File: src/rtl/hci_mem_bank_adapter.sv
// HCI target channel to single SRAM/SCM bank macro: pin mapping, latency-matched response
// pipeline and idle sleep/wake FSM. Optional output register: HCI_BANK_ADAPTER_RDATA_REG_EN.
module hci_mem_bank_adapter #(
    parameter int unsigned DW          = 32,
    parameter int unsigned AW          = 10,
    parameter int unsigned IW          = 8,
    parameter int unsigned UW          = 2,
    parameter int unsigned MEM_LATENCY = 1,
    parameter int unsigned IDLE_CYCLES = 16,
    parameter int unsigned WAKE_CYCLES = 2
) (
    input  logic            clk_i,
    input  logic            rst_ni,
    input  logic            clear_i,
    input  logic            req_i,
    output logic            gnt_o,
    input  logic [AW-1:0]   add_i,
    input  logic            wen_i,
    input  logic [DW/8-1:0] be_i,
    input  logic [DW-1:0]   data_i,
    input  logic [IW-1:0]   id_i,
    input  logic [UW-1:0]   user_i,
    output logic            r_valid_o,
    output logic [DW-1:0]   r_data_o,
    output logic [IW-1:0]   r_id_o,
    output logic [UW-1:0]   r_user_o,
    output logic            mem_req_o,
    output logic            mem_we_o,
    output logic [AW-1:0]   mem_addr_o,
    output logic [DW-1:0]   mem_wdata_o,
    output logic [DW/8-1:0] mem_be_o,
    input  logic [DW-1:0]   mem_rdata_i,
    output logic            mem_sleep_o
);

    localparam int unsigned    ICW       = (IDLE_CYCLES > 0) ? $clog2(IDLE_CYCLES + 1) : 1;
    localparam logic [ICW-1:0] IDLE_LAST = (IDLE_CYCLES > 0) ? ICW'(IDLE_CYCLES - 1) : '0;
    localparam logic [ICW-1:0] IDLE_MAX  = ICW'(IDLE_CYCLES);
    localparam logic [3:0]     WAKE_LOAD = 4'(WAKE_CYCLES);

    typedef enum logic [1:0] {
        ST_ACTIVE = 2'd0,
        ST_SLEEP  = 2'd1,
        ST_WAKE   = 2'd2
    } state_e;

    state_e                         state_r;
    logic [ICW-1:0]                 idle_cnt_r;
    logic [3:0]                     wake_cnt_r;
    logic                           sleep_r;

    logic [MEM_LATENCY-1:0]         pipe_valid_r;
    logic [MEM_LATENCY-1:0]         pipe_read_r;
    logic [MEM_LATENCY-1:0][IW-1:0] pipe_id_r;
    logic [MEM_LATENCY-1:0][UW-1:0] pipe_user_r;

    logic                           gnt_s;
    logic                           accept_s;
    logic                           busy_s;
    logic                           idle_inc_s;
    logic                           fin_valid_s;
    logic                           rsp_valid_s;
    logic [DW-1:0]                  rsp_data_s;
    logic [IW-1:0]                  rsp_id_s;
    logic [UW-1:0]                  rsp_user_s;

    // Grant depends only on FSM state, so there is no path from req_i to gnt_o.
    assign gnt_s       = (state_r == ST_ACTIVE);
    assign gnt_o       = gnt_s;
    assign accept_s    = req_i & gnt_s;
    assign mem_sleep_o = sleep_r;
    assign idle_inc_s  = ~req_i & ~busy_s;

    // Macro pin mapping; byte enables are quiet whenever the macro is not selected.
    always_comb begin
        mem_req_o   = accept_s;
        mem_we_o    = ~wen_i;
        mem_addr_o  = add_i;
        mem_wdata_o = data_i;
        mem_be_o    = '0;
        if (accept_s) begin
            mem_be_o = be_i;
        end else begin
            mem_be_o = '0;
        end
    end

    // Response pipeline: one stage per macro latency cycle; clear drops everything in flight.
    always_ff @(posedge clk_i or negedge rst_ni) begin
        if (!rst_ni) begin
            pipe_valid_r <= '0;
            pipe_read_r  <= '0;
            pipe_id_r    <= '0;
            pipe_user_r  <= '0;
        end else if (clear_i) begin
            pipe_valid_r <= '0;
            pipe_read_r  <= '0;
            pipe_id_r    <= '0;
            pipe_user_r  <= '0;
        end else begin
            pipe_valid_r[0] <= accept_s;
            pipe_read_r[0]  <= accept_s & wen_i;
            pipe_id_r[0]    <= accept_s ? id_i : '0;
            pipe_user_r[0]  <= accept_s ? user_i : '0;
            for (int unsigned i = 1; i < MEM_LATENCY; i++) begin
                pipe_valid_r[i] <= pipe_valid_r[i-1];
                pipe_read_r[i]  <= pipe_read_r[i-1];
                pipe_id_r[i]    <= pipe_id_r[i-1];
                pipe_user_r[i]  <= pipe_user_r[i-1];
            end
        end
    end

    assign fin_valid_s = pipe_valid_r[MEM_LATENCY-1];

    // Final-stage response; all fields are zero when not valid, data only for reads.
    always_comb begin
        rsp_valid_s = fin_valid_s;
        rsp_data_s  = '0;
        rsp_id_s    = '0;
        rsp_user_s  = '0;
        if (fin_valid_s) begin
            rsp_id_s   = pipe_id_r[MEM_LATENCY-1];
            rsp_user_s = pipe_user_r[MEM_LATENCY-1];
            if (pipe_read_r[MEM_LATENCY-1]) begin
                rsp_data_s = mem_rdata_i;
            end else begin
                rsp_data_s = '0;
            end
        end else begin
            rsp_id_s   = '0;
            rsp_user_s = '0;
            rsp_data_s = '0;
        end
    end

`ifdef HCI_BANK_ADAPTER_RDATA_REG_EN
    logic          out_valid_r;
    logic [DW-1:0] out_data_r;
    logic [IW-1:0] out_id_r;
    logic [UW-1:0] out_user_r;

    // Extra response register; counts as in-flight for idle detection.
    always_ff @(posedge clk_i or negedge rst_ni) begin
        if (!rst_ni) begin
            out_valid_r <= 1'b0;
            out_data_r  <= '0;
            out_id_r    <= '0;
            out_user_r  <= '0;
        end else if (clear_i) begin
            out_valid_r <= 1'b0;
            out_data_r  <= '0;
            out_id_r    <= '0;
            out_user_r  <= '0;
        end else begin
            out_valid_r <= rsp_valid_s;
            out_data_r  <= rsp_data_s;
            out_id_r    <= rsp_id_s;
            out_user_r  <= rsp_user_s;
        end
    end

    assign r_valid_o = out_valid_r;
    assign r_data_o  = out_data_r;
    assign r_id_o    = out_id_r;
    assign r_user_o  = out_user_r;
    assign busy_s    = (|pipe_valid_r) | out_valid_r;
`else
    assign r_valid_o = rsp_valid_s;
    assign r_data_o  = rsp_data_s;
    assign r_id_o    = rsp_id_s;
    assign r_user_o  = rsp_user_s;
    assign busy_s    = |pipe_valid_r;
`endif

    // Sleep/wake FSM with idle and wake counters and registered sleep pin.
    always_ff @(posedge clk_i or negedge rst_ni) begin
        if (!rst_ni) begin
            state_r    <= ST_ACTIVE;
            idle_cnt_r <= '0;
            wake_cnt_r <= 4'd0;
            sleep_r    <= 1'b0;
        end else if (clear_i) begin
            state_r    <= ST_ACTIVE;
            idle_cnt_r <= '0;
            wake_cnt_r <= 4'd0;
            sleep_r    <= 1'b0;
        end else begin
            case (state_r)
                ST_ACTIVE: begin
                    sleep_r    <= 1'b0;
                    wake_cnt_r <= 4'd0;
                    if (accept_s) begin
                        idle_cnt_r <= '0;
                    end else if (idle_inc_s) begin
                        // Pipeline is empty here, so sleep never strands a response.
                        if ((IDLE_CYCLES != 0) && (idle_cnt_r == IDLE_LAST)) begin
                            state_r    <= ST_SLEEP;
                            sleep_r    <= 1'b1;
                            idle_cnt_r <= '0;
                        end else if (idle_cnt_r != IDLE_MAX) begin
                            idle_cnt_r <= idle_cnt_r + ICW'(1'b1);
                        end else begin
                            idle_cnt_r <= idle_cnt_r;
                        end
                    end else begin
                        idle_cnt_r <= idle_cnt_r;
                    end
                end
                ST_SLEEP: begin
                    idle_cnt_r <= '0;
                    if (req_i) begin
                        sleep_r <= 1'b0;
                        if (WAKE_CYCLES == 0) begin
                            state_r    <= ST_ACTIVE;
                            wake_cnt_r <= 4'd0;
                        end else begin
                            state_r    <= ST_WAKE;
                            wake_cnt_r <= WAKE_LOAD;
                        end
                    end else begin
                        sleep_r    <= 1'b1;
                        wake_cnt_r <= 4'd0;
                    end
                end
                ST_WAKE: begin
                    sleep_r    <= 1'b0;
                    idle_cnt_r <= '0;
                    if (wake_cnt_r <= 4'd1) begin
                        state_r    <= ST_ACTIVE;
                        wake_cnt_r <= 4'd0;
                    end else begin
                        wake_cnt_r <= wake_cnt_r - 4'd1;
                    end
                end
                default: begin
                    state_r    <= ST_ACTIVE;
                    idle_cnt_r <= '0;
                    wake_cnt_r <= 4'd0;
                    sleep_r    <= 1'b0;
                end
            endcase
        end
    end

endmodule

File: config.mk
export PLATFORM = asap7
export DESIGN_NAME = hci_mem_bank_adapter
export DESIGN_NICKNAME = d
export VERILOG_FILES = /design/src/rtl/hci_mem_bank_adapter.sv
export SDC_FILE = /design/constraint.sdc
export NUM_CORES = 1
export LEC_CHECK = 0
export ABC_AREA = 0
export ABC_CLOCK_PERIOD_IN_PS = 319
export BUFFER_PORTS_ARGS = -buffer_cell BUFx3_ASAP7_75t_R
export CORE_ASPECT_RATIO = 0.8
export CORE_MARGIN = 2.5
export CORE_UTILIZATION = 25
export CORNER = BC
export DETAILED_ROUTE_END_ITERATION = 7
export PLACE_DENSITY = 0.7
export SETUP_SLACK_MARGIN = 15.0
export SYNTH_ARGS = -nofsm -noshare
export SYNTH_HDL_FRONTEND = slang
export SYNTH_SLANG_ARGS = --single-unit
File: constraint.sdc
# times in ps, capacitances in fF
create_clock -name clk_i -period 319 [get_ports clk_i]
set_input_delay 63.8 -clock clk_i [delete_from_list [all_inputs] [get_ports clk_i]]
set_output_delay 63.8 -clock clk_i [all_outputs]
set_load 5 [all_outputs]
==> results.toml, run 1 <==
[floorplanning]
num_io_pins = 186
num_rows = 31
die-width_um = 15.7
die_h_um = 13.6
core_area_um2 = 89.5
start_util_pct = 25.8
dieArea_um2 = 214

[logic_synthesis]
avgSynthCellArea_um2 = 0.129
synth-simple-area-share_pct = 34.3
synth_area_leaders = "DFFASRHQNx1, BUFx2, AND2x2"
synth_top_area_share_pct = 39.4
yosys-top-cells-count = "BUFx2, AND2x2, DFFASRHQNx1"
async_flop_share_pct = 100
synthAdderAreaFrac_pct = 0
synth_compound_area_share_pct = 5.44
synth_largest_area_cell = "DFFASRHQNx1"
netlist_instances = 179
synthXorXnorAreaFrac_pct = 0.695
synth_ff_type = "DFFASRHQNx1"
yosys_warnings = 1
synth_comb_area_leader = "simple AND/OR/NAND/NOR gates"
ys_seq_area_share_pct = 39.4
yosysMostFrequentCell = "BUFx2"
syn_area_um2 = 23.1
ys_ff_latch = 24
ys_types = 25

[clock_tree]
clock_sinks = 24
cts.repair.resized = 0
holdBufCountCts = 0
htree_levels = 1
cts_buffers = 3
clock_latency_ps = 41
cts_setup_buffers = 0
tritoncts = "built"
clk_path_buf_depth = 2
clock-root-buffer = "BUFx4"
path_clk_slew_ps = 21

[pwr]
power_frac_clock_pct = 32.9
seq_power_share_pct = 38.7
swShare_pct = 34.0
irDropWorstVdd_v = 0.00206
p_per_area_nw_per_um2 = 5960
netSwitchingPower_w = 0.0000633
leakage_nw = 19.1
pwr-share-comb_pct = 28.5
intPower_w = 0.000123

[final_layout]
area_growth_pct = 35.3
drive_gt1_share_pct = 63.6
fill_cells = 434
n_antenna_cell = 0
layout.nets = 352
fin_area_um2 = 31.2
fin_cells = 320

[place]
port_buffers = 101
placedCellCount = 316
place.gp.congestion = 0.495
placed_cell_area_um2 = 30.8
place_ws_ps = 96.9
hpwl_um = 582

[route]
drt-pass1-iter-count = 4
first_iter_violations = 59
vias = 1729
totalWireLength_um = 665
avgViaCountPerCell = 5.40
antenna_left = 0
drt-wirelength-per-cell_um = 2.08
drc = 0

[sta]
setup_viol = 0
finalHoldViolations = 0
relSlewSlack_pct = 57.3
final_max_slew_viol_count = 0
min_period_over_period_pct = 83.8
fin_setup_tns_ps = 0
fin_ws_ps = 51.6
fin_worst_skew_ps = 2.53
max_freq_ghz = 3.74
rsz0062_at_grt = "no"
min_period_ps = 267
worst_pin_slew_ps = 137

[setup_path]
reg2reg_depth = 3
worst_setup_path_end_kind = "output port"
critPathKind = "register to output port"
cp.required_ps = 255
ff2ff_setup_slack_ps = 170
arrival_ps = 204
reg2reg_from = "idle_cnt_r[0]$_DFFE_PN0P_"
startpoint_type = "register"
crit_fanout = 32
rr_endpoint = "mem_sleep_o$_DFF_PN0_"

[grt]
track_usage_pct = 3.57
grt_pass1_vias = 1669
grt_max_degree = 33
grt_pass1_wl_um = 949
overflow = 0

[run]
maxCapViolCount = 0

[min_path]
min_path_type = "input port to asynchronous set/reset pin"

[outcome]
status = "finished, final reports clean"
-- routing by layer --
layer	up-vias	global-route usage, %	wire length [um]
M1	646	-	-
M5	16	2.53	88
M7	-	0	0
M3	153	5.09	207
M6	0	0.370	4
M4	106	3.22	132
M2	808	6.97	231
-- flip-flops by register name, summed over array words and instances (netlist names) --
signal and cells:
r_valid_o 1, pipe_user_r 2, pipe_read_r 1, state_r 2, idle_cnt_r 5, pipe_id_r 8
wake_cnt_r 4, mem_sleep_o 1
-- power by group through the flow --
| stage | registers, W | logic, W | clock network, W |
|---|---|---|---|
| finish | 0.0000720 | 0.0000529 | 0.0000612 |
| global route | 0.0000720 | 0.0000554 | 0.0000647 |
| CTS | 0.0000720 | 0.0000535 | 0.0000616 |
| detailed placement | 0.0000742 | 0.0000535 | 0 |
| global placement | 0.0000741 | 0.0000533 | 0 |
| floorplan | 0.0000733 | 0.0000565 | 0 |
-- layout by cell type, fill, tap and decap left out --
cell and count:
OR5x1 2, NAND2x1 2, NOR2x2 1, DFFASRHQNx1 24, OR4x1 3, AOI22x1 1
TIEHIx1 24, AND5x1 1, AND4x2 1, XOR2x2 1, AND3x1 7, INVx3 1
NOR2x1 13, INVx1 12, AOI21x1 1, BUFx3 102, AO31x2 1, OA211x2 3
AO21x1 2, AND2x4 10, OAI21x1 2, BUFx4 3, AND2x2 39, AND3x4 1
INVx4 1
-- stage by stage --
step / utilization, % / hold slack [ps] / power, W
after floorplan: - / 46.9 / 0.000130
after global placement: 34.4 / 50.4 / 0.000127
after detailed placement: 34.4 / 50.5 / 0.000128
after CTS: 34.9 / 26.6 / 0.000187
after global routing: 34.9 / 24.9 / 0.000192
final: 34.9 / 25.0 / 0.000186
-- logic make-up after synthesis --
kind of cell | after synthesis
xor+xnor | 1
buf+inv | 63
compound gates | 10
other cells | 1
flops | 24
simple gates | 80
-- final cells by class --
cell class / count / area, um2 / area share [%]
clock buffer: 3 / 0.306 / 0.981
tap: 62 / 1.81 / 5.79
timing repair buffer: 102 / 8.92 / 28.6
multi-input combinational: 91 / 9.33 / 29.9
sequential: 24 / 9.10 / 29.2
tie: 24 / 1.05 / 3.36
clock inverter: 1 / 0.0729 / 0.234
inverter: 13 / 0.612 / 1.96
-- how the worst max path moves through the flow --
stage	startpoint	endpoint	slack, ps	cells after the start
6_report	r_valid_o$_DFF_PN0_	r_data_o[11]	52	3
5_1_grt	r_valid_o$_DFF_PN0_	r_data_o[11]	40	3
4_1_cts	r_valid_o$_DFF_PN0_	r_data_o[11]	51	3
3_5_place_dp	r_valid_o$_DFF_PN0_	r_data_o[14]	97	3
3_3_place_gp	r_valid_o$_DFF_PN0_	r_data_o[20]	102	3
2_1_floorplan	req_i	mem_be_o[0]	128	3
-- worst max-delay path: stages (launching register included) --
cell	delay [ps]
DFFASRHQNx1	47
NOR2x1	61
AND2x2	30
BUFx3	17
No activity file was read; power rests on OpenSTA's default activity.
==> run 2, diff against run 1 <==
- ABC_CLOCK_PERIOD_IN_PS: 319 -> 270
- clock period: 319 -> 270 ps (I/O delays scaled with it)
==> results.toml, run 2 (same netlist as run 1, synthesis figures left out) <==
[pwr]
power_frac_clock_pct = 32.3
pwr-share-comb_pct = 28.7
netSwitchingPower_w = 0.0000729
swShare_pct = 33.5
intPower_w = 0.000145
power_w = 0.000218
seq_power_share_pct = 39.0
irDropWorstVdd_v = 0.00221
leakage_nw = 19.2
p_per_area_nw_per_um2 = 6960

[route]
drc = 0
avgViaCountPerCell = 5.46
antenna_left = 0
first_iter_violations = 50
drt-wirelength-per-cell_um = 2.01
vias = 1753
drt-pass1-iter-count = 2
totalWireLength_um = 645

[sta]
finalHoldViolations = 0
max_freq_ghz = 4.43
fin_worst_skew_ps = 2.35
min_period_ps = 226
min_period_over_period_pct = 83.6
final_max_slew_viol_count = 0
fin_setup_tns_ps = 0
rsz0062_at_grt = "no"
setup_viol = 0
worst_pin_slew_ps = 57.3
relSlewSlack_pct = 82.1

[grt]
overflow = 0
grt_pass1_vias = 1673
grt_max_degree = 33
grt_pass1_wl_um = 953
track_usage_pct = 3.55

[clock_tree]
path_clk_slew_ps = 19
cts.repair.resized = 0
holdBufCountCts = 0
clk_path_buf_depth = 2
clock_latency_ps = 40
clock_sinks = 24
cts_buffers = 3
tritoncts = "built"
htree_levels = 1
clock-root-buffer = "BUFx4"
cts_setup_buffers = 0

[setup_path]
cp.required_ps = 216
cpMaxStageDelayCell = "DFFASRHQNx1"
path_buf_inv = 2
startpoint_type = "register"
worstPathCellList = "NOR2x1 -> BUFx3 -> AND2x2 -> BUFx3"
worst_setup_path_end_kind = "output port"
crit_fanout = 32
arrival_ps = 172
max_stage_delay_ps = 46
critPathMostFrequentCell = "BUFx3"
cp_top_family = "flip-flops"
critPathKind = "register to output port"

[place]
place.gp.congestion = 0.496
hpwl_um = 570
port_buffers = 101

[min_path]
min_path_type = "input port to asynchronous set/reset pin"

[outcome]
status = "finished, final reports clean"

[final_layout]
largest_register_ffs = 8
layout.nets = 353
n_antenna_cell = 0
fill_cells = 441
reg.largest.list = "pipe_id_r x8, idle_cnt_r x5, wake_cnt_r x4"
final_common_cell = "BUFx3"
final_cell_mix = "BUFx3, AND2x2, DFFASRHQNx1, TIEHIx1, NOR2x1"
regMostFlops = "pipe_id_r"
area_growth_pct = 35.6
drive_gt1_share_pct = 63.7

[floorplanning]
core_area_um2 = 89.5
dieArea_um2 = 214
num_io_pins = 186
die-width_um = 15.7
die_h_um = 13.6
start_util_pct = 25.8
num_rows = 31

[run]
maxCapViolCount = 0
==> run 2: cell count changes in the layout (fill, tap and decap cells not counted) <==
cell / delta
BUFx3: +1
==> run 2: final timing paths <==
kind	slack, ps	to	startpoint	cells after the start
setup / recovery	44	r_data_o[14]	r_valid_o$_DFF_PN0_	4
hold / removal	16	wake_cnt_r[0]$_DFF_PN0_	rst_ni	1
setup reg to reg	121	state_r[0]$_DFFE_PN0P_	idle_cnt_r[0]$_DFFE_PN0P_	3
hold reg to reg	51	wake_cnt_r[2]$_DFF_PN0_	wake_cnt_r[2]$_DFF_PN0_	2
max in group asynchronous	241	state_r[0]$_DFFE_PN0P_	rst_ni	1
min in group clk_i	22	pipe_id_r[2]$_DFF_PN0_	id_i[2]	2
==> run 2: metrics by stage <==
step / setup slack [ps] / area (um2) / hold WS [ps] / util [%] / instances
final: 44.3 / 31.3 / 16.4 / 35.0 / 321
after global routing: 36.7 / 31.3 / 17.3 / 35.0 / 321
after CTS: 43.8 / 31.3 / 16.6 / 35.0 / 321
after detailed placement: 87.7 / 30.9 / 49.5 / 34.5 / 317
after global placement: 88.6 / 30.9 / 50.5 / 34.5 / 317
after floorplan: 95.5 / 24.1 / 37.1 / - / 202
==> run 2: routing by layer <==
metal / wire (um) / track usage (%) / vias to the layer above
M7: 0 / 0 / -
M6: 4 / 0.370 / 0
M5: 69 / 2.00 / 16
M4: 142 / 3.50 / 106
M3: 217 / 5.29 / 149
M2: 211 / 6.84 / 834
M1: - / - / 648
==> run 2: power groups by stage <==
stage / clock network [W] / registers, W / logic, W
2_1_floorplan: 0 / 0.0000866 / 0.0000667
3_3_place_gp: 0 / 0.0000875 / 0.0000627
3_5_place_dp: 0 / 0.0000876 / 0.0000632
4_1_cts: 0.0000732 / 0.0000850 / 0.0000632
5_1_grt: 0.0000751 / 0.0000851 / 0.0000655
6_report: 0.0000704 / 0.0000850 / 0.0000625
==> run 2: final cells by class <==
cell class	count	area, um2	share of cell area [%]
multi-input cells	91	9.33	29.8
flip-flops and latches	24	9.10	29.1
repair buffers	103	9.01	28.8
well taps	62	1.81	5.78
tie cells	24	1.05	3.36
inverters	13	0.612	1.96
clock buffers	3	0.306	0.979
clock inverters	1	0.0729	0.233
==> run 2: worst reg2reg max path, stage delays in order, from the launching register on <==
cell and delay, ps:
DFFASRHQNx1 65, NOR2x2 19, AND5x1 33, OA211x2 21
==> run 3, diff against run 2 <==
- ABC_CLOCK_PERIOD_IN_PS: 270 -> 190
- PLACE_DENSITY: 0.7 -> 0.72
- clock period: 270 -> 190 ps (I/O delays scaled with it)
==> results.toml, run 3 (same netlist as run 1, synthesis figures left out) <==
[final_layout]
drive_gt1_share_pct = 68.0
n_antenna_cell = 0
reg.largest.list = "pipe_id_r x8, idle_cnt_r x5, wake_cnt_r x4"
regMostFlops = "pipe_id_r"
post-route-util_pct = 39.9
final_common_cell = "BUFx3"
largest_register_ffs = 8
final_cell_mix = "BUFx3, AND2x2, BUFx6f, DFFASRHQNx1, TIEHIx1"
area_growth_pct = 54.8
layout.nets = 363

[place]
port_buffers = 101
place.gp.congestion = 0.490
hpwl_um = 587

[clock_tree]
tritoncts = "built"
htree_levels = 1
path_clk_slew_ps = 20
clock-root-buffer = "BUFx4"
clock_sinks = 24
cts_buffers = 3
clock_latency_ps = 40
clk_path_buf_depth = 2

[route]
antenna_left = 0
wl_m4_um = 135
drt-pass1-iter-count = 2
dr_wl_m3_um = 249
m2_length_um = 224
drc = 0
drt-wirelength-per-cell_um = 2.14
first_iter_violations = 40
vias = 1750
totalWireLength_um = 708
avgViaCountPerCell = 5.29

[pwr]
p_per_area_nw_per_um2 = 9280
power_frac_clock_pct = 30.8
seq_power_share_pct = 36.7
pwr-share-comb_pct = 32.5
leakage_nw = 25.3
swShare_pct = 33.8
netSwitchingPower_w = 0.000112
intPower_w = 0.000219
power_w = 0.000331
irDropWorstVdd_v = 0.00294

[setup_path]
arrival_ps = 158
max_stage_delay_ps = 46
startpoint_type = "register"
reg2reg_depth = 5
cp_num_cells = 4
rr_endpoint = "mem_sleep_o$_DFF_PN0_"
cpMaxStageDelayCell = "DFFASRHQNx1"
worstPathCellList = "NOR2x1 -> BUFx6f -> AND2x2 -> BUFx4f"
cp_top_family = "flip-flops"
crit_fanout = 16
path_buf_inv = 2
ff2ff_setup_slack_ps = 24
cp.required_ps = 152
crit_start = "r_valid_o$_DFF_PN0_"
critPathKind = "register to output port"
endpoint = "r_data_o[5]"
worst_setup_path_end_kind = "output port"
reg2reg_from = "r_valid_o$_DFF_PN0_"

[grt]
grt_max_degree = 25
track_usage_pct = 3.95
overflow = 0
grt_pass1_wl_mm = 1.04
grt_pass1_vias = 1784

[run]
maxCapViolCount = 0

[sta]
rsz0062_at_grt = "yes"
min_period_over_period_pct = 103
max_freq_ghz = 5.10
worst_pin_slew_ps = 57.8
fin_ws_ps = -5.90
setup_viol = 32
finalHoldViolations = 0
fin_worst_skew_ps = 2.14
final_max_slew_viol_count = 0
fin_setup_tns_ps = -130
relSlewSlack_pct = 81.9
min_period_ps = 196

[floorplanning]
start_util_pct = 25.8
die_h_um = 13.6
core_area_um2 = 89.5
dieArea_um2 = 214
num_io_pins = 186
num_rows = 31
die-width_um = 15.7

[min_path]
min_path_type = "input port to register"

[outcome]
violations = "setup timing"
status = "finished, violations left"
[run 3: changes by cell type in the layout (fill, tap and decap cells not counted), sizes merged]
cell	previous run	this run
BUF	106	116
[run 3: what timing repair did]
| action | 4_1_cts | 5_1_grt |
|---|---|---|
| setup endpoints to repair | 49 | 49 |
| pin swaps | 1 | 2 |
| setup buffers | 6 | 0 |
| cloned | 2 | 0 |
| hold buffers | 0 | 1 |
| gates resized for setup | 105 | 2 |
| endpoints found under the hold margin | 0 | 4 |
[run 3: worst min path at each step]
stage	to	from	slack [ps]	cells past startpoint
after floorplan	idle_cnt_r[0]$_DFFE_PN0P_	rst_ni	21	0
after global placement	wake_cnt_r[0]$_DFF_PN0_	rst_ni	44	1
after detailed placement	wake_cnt_r[0]$_DFF_PN0_	rst_ni	44	1
after CTS	wake_cnt_r[0]$_DFF_PN0_	rst_ni	0.006	1
after global routing	pipe_id_r[3]$_DFF_PN0_	id_i[3]	4	2
final	pipe_id_r[3]$_DFF_PN0_	id_i[3]	6	2
[run 3: layout make-up]
type	instances	area [um2]
timing repair buffer	113	12.6
clock inverter	1	0.0729
fill	452	53.8
inverter	13	0.671
clock buffer	3	0.306
multi-input combinational	91	10.1
sequential	24	9.10
tie	24	1.05
tap	62	1.81
[run 3: through the flow]
stage               hold WS [ps]  cells  cell area (um2)  setup WS (ps)
floorplan                   21.1    202             24.1           31.5
global placement            43.8    318             31.0           30.0
detailed placement          43.9    318             31.0           28.1
CTS                      0.00551    330             35.6          -7.34
global route                4.46    331             35.7          -12.1
finish                      6.25    331             35.7          -5.90
[run 3: metal layers]
metal	global-route usage, %	part of all wire, %
M2	7.10	32
M4	3.46	19
M7	0	0
M6	0.484	0.85
M5	2.84	13
M3	6.20	35
[run 3: power groups by stage]
stage               Clock [W]  Combinational, W  Sequential (W)
floorplan                   0         0.0000948        0.000123
global placement            0         0.0000892        0.000124
detailed placement          0         0.0000900        0.000124
CTS                  0.000105          0.000107        0.000122
global route         0.000109          0.000112        0.000122
finish               0.000102          0.000108        0.000122
[run 3: worst register-to-register path, delay by kind of cell (launching register included)]
family | cells | stage delay, ps
DFF | 1 | 46
AOI/OAI and AO/OA | 1 | 21
buffers and inverters | 3 | 56
and+or+nand+nor | 1 | 32
